**src/rtl/reversi_move_ctrl.sv**
```systemverilog
// reversi_move_ctrl: cursor/turn controller between the key decoder and the board RAM.
// Moves a wrapping cursor in IDLE and runs a read-check-write placement on enter.
// Optional build macro REVERSI_REJECT_COUNT_EN adds the rejectCount output, which
// counts consecutive rejected placements (saturating, cleared by a successful one).
module reversi_move_ctrl #(
    parameter int BOARD_DIM = 8,
    parameter int COORD_W   = 3
) (
    input  logic                   clk,
    input  logic                   reset,
    input  logic                   enterEn,
    input  logic                   moveRightEn,
    input  logic                   moveLeftEn,
    input  logic                   moveUpEn,
    input  logic                   moveDownEn,
    input  logic [1:0]             cellRdData,
    output logic [COORD_W-1:0]     cursorX,
    output logic [COORD_W-1:0]     cursorY,
    output logic [2*COORD_W-1:0]   cellAddr,
    output logic                   cellWrEn,
    output logic [1:0]             cellWrData,
    output logic                   currentPlayer,
    output logic                   busy,
    output logic                   placeOk,
`ifdef REVERSI_REJECT_COUNT_EN
    output logic                   placeReject,
    output logic [7:0]             rejectCount
`else
    output logic                   placeReject
`endif
);

    // Key strobes are accepted only while busy is low; a strobe arriving while
    // busy is high is dropped, never queued. Outputs placeOk/placeReject are
    // single-cycle result strobes with no back-pressure.

    typedef enum logic [1:0] {
        ST_IDLE  = 2'd0,
        ST_READ  = 2'd1,
        ST_CHECK = 2'd2,
        ST_WRITE = 2'd3
    } state_t;

    localparam logic [COORD_W-1:0] COORD_MAX = COORD_W'(BOARD_DIM - 1);
    localparam logic [COORD_W-1:0] COORD_ONE = COORD_W'(1);

    state_t               state_q;
    logic [COORD_W-1:0]   cur_x_q;
    logic [COORD_W-1:0]   cur_y_q;
    logic [COORD_W-1:0]   cur_x_d;
    logic [COORD_W-1:0]   cur_y_d;
    logic                 player_q;
    logic                 wr_en_q;
    logic [1:0]           wr_data_q;
    logic                 place_ok_q;
    logic                 place_reject_q;

    // Next cursor position from the move keys: one move only, right > left > up > down
    always_comb begin
        cur_x_d = cur_x_q;
        cur_y_d = cur_y_q;
        if (moveRightEn) begin
            cur_x_d = (cur_x_q == COORD_MAX) ? '0 : cur_x_q + COORD_ONE;
        end else if (moveLeftEn) begin
            cur_x_d = (cur_x_q == '0) ? COORD_MAX : cur_x_q - COORD_ONE;
        end else if (moveUpEn) begin
            cur_y_d = (cur_y_q == '0) ? COORD_MAX : cur_y_q - COORD_ONE;
        end else if (moveDownEn) begin
            cur_y_d = (cur_y_q == COORD_MAX) ? '0 : cur_y_q + COORD_ONE;
        end
    end

    // Placement FSM with registered cursor, player and result strobes
    always_ff @(posedge clk) begin
        if (reset) begin
            state_q        <= ST_IDLE;
            cur_x_q        <= '0;
            cur_y_q        <= '0;
            player_q       <= 1'b0;
            wr_en_q        <= 1'b0;
            wr_data_q      <= 2'b01;
            place_ok_q     <= 1'b0;
            place_reject_q <= 1'b0;
        end else begin
            wr_en_q        <= 1'b0;
            place_ok_q     <= 1'b0;
            place_reject_q <= 1'b0;
            case (state_q)
                ST_IDLE: begin
                    // Enter wins over any move in the same cycle; cursor freezes.
                    if (enterEn) begin
                        state_q <= ST_READ;
                    end else begin
                        cur_x_q <= cur_x_d;
                        cur_y_q <= cur_y_d;
                    end
                end
                ST_READ: begin
                    // Address was presented in this cycle; data arrives next cycle.
                    state_q <= ST_CHECK;
                end
                ST_CHECK: begin
                    if (cellRdData == 2'b00) begin
                        state_q <= ST_WRITE;
                        wr_en_q <= 1'b1;
                    end else begin
                        state_q        <= ST_IDLE;
                        place_reject_q <= 1'b1;
                    end
                end
                ST_WRITE: begin
                    state_q    <= ST_IDLE;
                    player_q   <= ~player_q;
                    wr_data_q  <= player_q ? 2'b01 : 2'b10;
                    place_ok_q <= 1'b1;
                end
                default: begin
                    state_q <= ST_IDLE;
                end
            endcase
        end
    end

`ifdef REVERSI_REJECT_COUNT_EN
    logic [7:0] reject_cnt_q;

    // Consecutive-reject counter: cleared by a successful placement, saturates at 255
    always_ff @(posedge clk) begin
        if (reset) begin
            reject_cnt_q <= '0;
        end else if (place_ok_q) begin
            reject_cnt_q <= '0;
        end else if (place_reject_q && (reject_cnt_q != 8'hFF)) begin
            reject_cnt_q <= reject_cnt_q + 8'd1;
        end
    end

    assign rejectCount = reject_cnt_q;
`endif

    assign cursorX       = cur_x_q;
    assign cursorY       = cur_y_q;
    assign cellAddr      = {cur_y_q, cur_x_q};
    assign cellWrEn      = wr_en_q;
    assign cellWrData    = wr_data_q;
    assign currentPlayer = player_q;
    assign busy          = (state_q != ST_IDLE);
    assign placeOk       = place_ok_q;
    assign placeReject   = place_reject_q;

endmodule

```
**config.mk**
```make
export PLATFORM = asap7
export DESIGN_NAME = reversi_move_ctrl
export DESIGN_NICKNAME = d
export VERILOG_FILES = /design/src/rtl/reversi_move_ctrl.sv
export SDC_FILE = /design/constraint.sdc
export NUM_CORES = 1
export LEC_CHECK = 0
export BUFFER_PORTS_ARGS = -buffer_cell BUFx4_ASAP7_75t_R
export CAP_MARGIN = 20
export CORE_MARGIN = 1
export CORE_UTILIZATION = 52
export CORNER = WC
export DETAILED_ROUTE_END_ITERATION = 8
export PLACE_DENSITY = 0.83
export REMOVE_ABC_BUFFERS = 1
export SYNTH_ARGS = -nofsm -noshare
export SYNTH_HDL_FRONTEND = slang
export SYNTH_SLANG_ARGS = --single-unit
```
**constraint.sdc**
```tcl
# times in ps, capacitances in fF
create_clock -name clk -period 830 [get_ports clk]
set_input_delay 41.5 -clock clk [delete_from_list [all_inputs] [get_ports clk]]
set_output_delay 41.5 -clock clk [all_outputs]
set_load 2 [all_outputs]
```
* Word-level counts from Yosys, hierarchy flattened
Index checks and enable logic that the tools add are counted.
** Operators by class
- Add/sub/neg operators :: 4
- Equal/unequal tests :: 6
- Muxes and demuxes :: 15
- Bitwise gates (word level) :: 5
- Reduce and logical (&&, ||, !) cells :: 10
** Operators with widths (count)
- two-way mux 3 bit :: 8
- one-hot mux 2 bit (4 select lines) :: 1
- adder 3 x 1 -> 3 bit, second input constant :: 2
- equality test 3 bit, second input constant :: 2
- zero test 3 bit :: 2
- two-way mux 2 bit :: 3
- nonzero test 2 bit :: 3
- subtractor 3 x 1 -> 3 bit, second input constant :: 2
- NOT 1 bit :: 5
- AND reduction 5 bit :: 1
- equality test 2 bit, second input constant :: 2
- zero test 2 bit :: 2
- two-way mux 1 bit :: 3
- AND reduction 3 bit :: 1
- equality test 2 x 1 -> 1 bit, second input constant :: 1
- inequality test 2 bit, second input constant :: 1
- OR reduction 2 bit :: 1
** Word-level totals
- Register bits after elaboration :: 14

* Longest topological paths before layout
Gate-level depths: netlist (run 1).
- Depth after elaboration :: 4
- Gate-level depth with buffers :: 5
- Gate-level depth less buffers :: 4

* Least setup slack after synthesis (run 1)
No wires, ideal clock.
- Path kind :: reg2reg
- Start point :: reg state_q[1]
- End point :: reg cur_y_q[1] (netlist: cursorY[1])
- Data arrival time :: 300.0 ps
- Slack :: 500.7 ps
- Cell stages (with the launch flop) :: 5
- Path through :: DFFHQNx1 NAND2x2 OR5x2 OAI21x1 AND3x2
** On the way
- Longest elaborated chain between the ends :: 2
** Ends and longest elaborated chain
- from (decl) :: line 47 : state_t state_q;
- from (signal assigned) :: line 76 : state_q <= ST_IDLE;
- from (signal assigned) :: line 92 : state_q <= ST_READ;
- from (signal assigned) :: line 100 : state_q <= ST_CHECK;
- zero test 2 bit :: line 88 : case (state_q)
- AND reduction 5 bit (no source line)
- to (signal assigned) :: line 95 : cur_y_q <= cur_y_d;
- to (decl) :: line 49 : logic [COORD_W-1:0] cur_y_q;
Every way passes these cells.
A chain may end at the register's enable or synchronous reset.

* Final worst setup path (run 1)
Same ends and word-level chain as after synthesis.

==> impl_metrics.ini, run 1 <==
[yosys]
synth-compound-area-share = 0.148
synth-simple-area-share = 0.241
netlist_instances = 83
synth.most_common_cell = INVx1
synth_area_sq_um = 9.67
synth.area.top_cells = DFFHQNx1 (39%), OR3x1 (10%), INVx1 (9.0%), BUFx2 (6.0%), AO21x1 (4.5%)
async_reset_ff_frac = 0
synthXorXnorAreaFrac = 0.0679
synth_top_area_frac = 0.392
ys.warnings.count = 1
synth_comb_area_leader = simple AND/OR/NAND/NOR gates
ys_seq_elements = 13
synth_adder_area_share = 0
synth-main-ff-cell = DFFHQNx1
postSynthAreaPerCell_sq_um = 0.116
yosys.cell_types.count = 21
ys_seq_area_frac = 0.392
synthTopCellsByCount = INVx1 (20), DFFHQNx1 (13), OR3x1 (11), BUFx2 (8), AO21x1 (5)
synth_largest_area_cell = DFFHQNx1

[final_layout]
layout.nets = 116
n_antenna_cell = 0
design_area_sq_um = 13.0
layout-drive-gt1-share = 0.415
area_growth_pct = 34.5

[setup_path]
worst-setup-path-type = reg2reg
crit_fanout = 5
cp.arrival_ps = 373
slowest_stage = DFFHQNx1
crit_chain = NAND2x2, OR5x2, OAI21x1, AND3x2
worst_setup_path_end_kind = flop
reg2reg_slack_ps = 497
path_buf_inv = 0
crit_family = simple AND/OR/NAND/NOR gates
max_stage_delay_ps = 110
required_ps = 871
start_kind = flop

[global_routing]
gr-total-overflow = 0
grt_pass1_vias = 707
grtUsageTotal = 0.0528
grt_max_degree = 9
grt_pass1_wl_um = 277

[sta]
tns_ps = 0
rsz0062_at_grt = false
drv_slew = 0
slew-limit-headroom = 0.745
fin_skew_ps = 4.39
fin_crit_ps = 333
finalCritPeriodShare = 0.401
clock.fmax_ghz = 3.01
tightest_slew_ps = 81.6
finalHoldViolCount = 0
setup_viol = 0

[drt]
first_pass_iters = 2
wl_um = 160
ant_nets = 0
wl_per_cell_um = 1.18
first_iter_violations = 19
num_vias = 697
drc = 0
via_per_inst = 5.13

[power_and_ir_drop]
leakagePower_uw = 0.194
p_per_area_nw_per_um2 = 2530
ir_drop_v = 0.000987

[placed_design]
portBuffers = 27
gp_congestion = 0.489
dpl-instance-area_sq_um = 12.7
hpwl_um = 137

[floorplanning]
initial_core_util = 0.560
io_pins = 28
dieArea_sq_um = 39.8
core_sq_um = 17.3
die_w_um = 6.31
num_rows = 15
chipHeight_um = 6.31

[clocking]
clkTransAtPathRegs_ps = 34
insertion_delay_ps = 60
cts-root-buf = BUFx2
ctsHtreeMaxLevel = 1
cts_tree = done
cts_sinks = 13
post_cts_resized = 0
clk_path_buf_depth = 2
postCtsSetupRepairBufs = 0
ctsHoldBuffers = 0
cts_made_buffers = 3

[hold_path]
hold_path_class = in2reg

[run_status]
outcome = finished, final reports clean

[job]
cap_violations = 0
## final timing paths
| check | to | start | depth (start not counted) |
|---|---|---|---|
| max | cursorY[1] | state_q[1] | 4 |
| min | currentPlayer | reset | 2 |
| max reg2reg | cursorY[1] | state_q[1] | 4 |
| min reg2reg | currentPlayer | currentPlayer | 2 |
## final cells by class
class / count / area [sq um]
clock buffers: 4 / 0.292
flip-flops and latches: 13 / 3.79
inverters: 20 / 0.875
repair buffers: 27 / 2.76
well taps: 30 / 0.875
fillers: 101 / 4.27
multi-input cells: 42 / 4.42
## layout by cell type (no fill, tap or decap), drive strengths merged, types with 2 or more instances in the layout
cell type,Yosys,layout
BUF,8,31
INV,20,20
DFFHQN,13,13
OR3,12,12
AO21,5,5
NAND2,4,4
NOR2,3,3
OAI21,3,3
AND3,3,3
XNOR2,3,3
OA21,2,2
AND2,2,2
## power by group
| group | switching, uW | internal, uW |
|---|---|---|
| clock network | 4.40 | 3.80 |
| logic | 3.54 | 4.56 |
| registers | 0.799 | 15.6 |
## kinds of logic (layout without fill, tap and decap cells)
| family | count (synthesis) | in the layout |
|---|---|---|
| buffers and inverters | 28 | 51 |
| AND/OR/NAND/NOR | 25 | 25 |
| AO/OA/AOI/OAI | 13 | 13 |
| flip-flops | 13 | 13 |
| XOR/XNOR | 4 | 4 |
## sequential cells by signal, summed over array words and instances (netlist names)
| name | cells |
|---|---|
| currentPlayer | 1 |
| state_q | 2 |
| cursorY | 3 |
| cellWrData | 1 |
| cursorX | 3 |
| placeReject | 1 |
| cellWrEn | 1 |
| placeOk | 1 |
## layer usage
| layer | track usage | wire length (um) | share of wire |
|---|---|---|---|
| M2 | 0.104 | 60 | 0.38 |
| M3 | 0.0985 | 72 | 0.45 |
| M4 | 0.0278 | 16 | 0.10 |
| M5 | 0.0306 | 12 | 0.075 |
| M6 | 0 | 0 | 0 |
| M7 | 0 | 0 | 0 |
## per-stage QoR
stage / utilization / total power (uW) / worst slack (ps) / hold slack, ps / instances
CTS: 0.753 / 33.2 / 497 / 7.39 / 136
detailed placement: 0.736 / 25.3 / 498 / 77.7 / 132
finish: 0.753 / 32.9 / 497 / 8.32 / 136
global route: 0.753 / 34.1 / 488 / 6.14 / 136
global placement: 0.736 / 25.2 / 503 / 77.5 / 132
floorplan: - / 21.7 / 501 / 32.8 / 75
Power figures use the tool's default switching activity.
==> run 2, diff against run 1 <==
- CORE_UTILIZATION: 52 -> 48
- PLACE_DENSITY: 0.83 -> 0.78
- clock period: 830 -> 320 ps (I/O delays scaled with it)
==> run 2 against run 1 <==
Via count grew 7.9%. Wire length up 8.8%. Power rose to 2.6 times the previous value. Sequential cell count is the same. Sequential share of layout area shrank 0.95 points. Critical path depth increased by 1.
==> impl_metrics.ini, run 2 (synthesis results as in run 1) <==
[run_status]
outcome = finished, final reports clean

[setup_path]
start_kind = flop
path_common_cell = OR3x1
worst-setup-path-type = reg2reg
slowest_stage = DFFHQNx1
worst_setup_path_end_kind = flop
reg2reg_slack_ps = 6
required_ps = 360
cp.arrival_ps = 354
crit_fanout = 4
crit_chain = BUFx3, INVx1, OR3x1, OR3x1, NAND2x1
max_stage_delay_ps = 98

[floorplanning]
io_pins = 28
core_sq_um = 19.1
die_w_um = 6.49
initial_core_util = 0.505
num_rows = 16
dieArea_sq_um = 42.1
chipHeight_um = 6.49

[clocking]
insertion_delay_ps = 61
clkTransAtPathRegs_ps = 38
cts-root-buf = BUFx2
cts_tree = done
clk_path_buf_depth = 2
cts_made_buffers = 3
ctsHtreeMaxLevel = 1
cts_sinks = 13
postCtsSetupRepairBufs = 0

[job]
cap_violations = 0

[sta]
drv_slew = 0
finalCritPeriodShare = 0.981
fin_crit_ps = 314
fin_skew_ps = 4.77
setup_viol = 0
rsz0062_at_grt = false
slew-limit-headroom = 0.784
tightest_slew_ps = 69.1
finalWorstSetupSlack_ps = 6.16
clock.fmax_ghz = 3.19
finalHoldViolCount = 0
holdWs_ps = 4.46

[global_routing]
grt_pass1_vias = 795
grt_max_degree = 9
gr-total-overflow = 0
grt_pass1_wl_um = 296
grtUsageTotal = 0.0542

[final_layout]
fillers = 105
area_growth_pct = 39.1
postLayoutCoreUtil = 0.703
n_antenna_cell = 0
layout-drive-gt1-share = 0.441
final_common_cell = BUFx4
final_cells = 143
layout.nets = 121
layout_common_cells = BUFx4 (27), INVx1 (20), DFFHQNx1 (13)
design_area_sq_um = 13.4

[power_and_ir_drop]
leakagePower_uw = 0.200
ir_drop_v = 0.00264
p_per_area_nw_per_um2 = 6450

[drt]
m4_length_um = 14
ant_nets = 0
m2Wirelength_um = 58
via_per_inst = 5.26
wl_um = 174
wl_per_cell_um = 1.22
drc = 0
num_vias = 752
wl_m3_um = 91
first_pass_iters = 2
first_iter_violations = 17

[placed_design]
gp_congestion = 0.494
hpwl_um = 143
dpl-instance-area_sq_um = 12.9
dp.cells = 136
post-place-ws_ps = 3.29
portBuffers = 27

[hold_path]
hold_path_class = in2reg
==> run 2: changes by cell type in the layout (fill, tap and decap cells not counted) <==
cell | before | now
BUFx2 | 4 | 8
BUFx3 | 0 | 1
==> run 2: metal layers <==
metal,share of wire,GRT usage,vias up
M4,0.080,0.0230,18
M3,0.52,0.119,39
M1,-,-,309
M2,0.33,0.0975,386
M6,0,0,0
M7,0,0,-
M5,0.052,0.0246,0
==> run 2: layout make-up <==
cell class / instances / area [sq um] / area share
Timing Repair Buffer: 32 / 3.13 / 0.233
Sequential cell: 13 / 3.79 / 0.282
Tap cell: 32 / 0.933 / 0.0694
Multi-Input combinational cell: 42 / 4.42 / 0.329
Clock buffer: 4 / 0.292 / 0.0217
Inverter: 20 / 0.875 / 0.0651
==> run 2: power by group <==
group / total [uW] / leakage (uW) / switching [uW] / internal, uW
clock: 21.9 / 0.00377 / 12.0 / 9.86
sequential: 42.4 / 0.0347 / 1.81 / 40.5
combinational: 22.5 / 0.161 / 9.74 / 12.6
==> run 2: worst paths after layout <==
| kind | from | endpoint | cells after the start |
|---|---|---|---|
| min reg2reg | currentPlayer | currentPlayer | 2 |
| max | state_q[0] | state_q[1] | 5 |
| min | reset | currentPlayer | 3 |
| max reg2reg | state_q[0] | state_q[1] | 5 |
==> run 2: worst max-delay path: cells and delay by family (launching register included) <==
kind | cells | cell delay [ps]
flops | 1 | 98
buf+inv | 2 | 60
simple gates | 3 | 133
==> run 2: timing repair <==
action                                  in CTS  in global routing
endpoints found under the setup margin       0                  3
resized for setup                            0                  1
endpoints found under the hold margin        2                  0
hold buffers                                 3                  0
==> run 2: metrics by stage <==
step | TNS (ps) | total power, uW
after floorplan | -18.6 | 56.1
after global placement | 0 | 65.6
after detailed placement | 0 | 65.8
after CTS | 0 | 86.8
after global routing | 0 | 89.3
final | 0 | 86.7
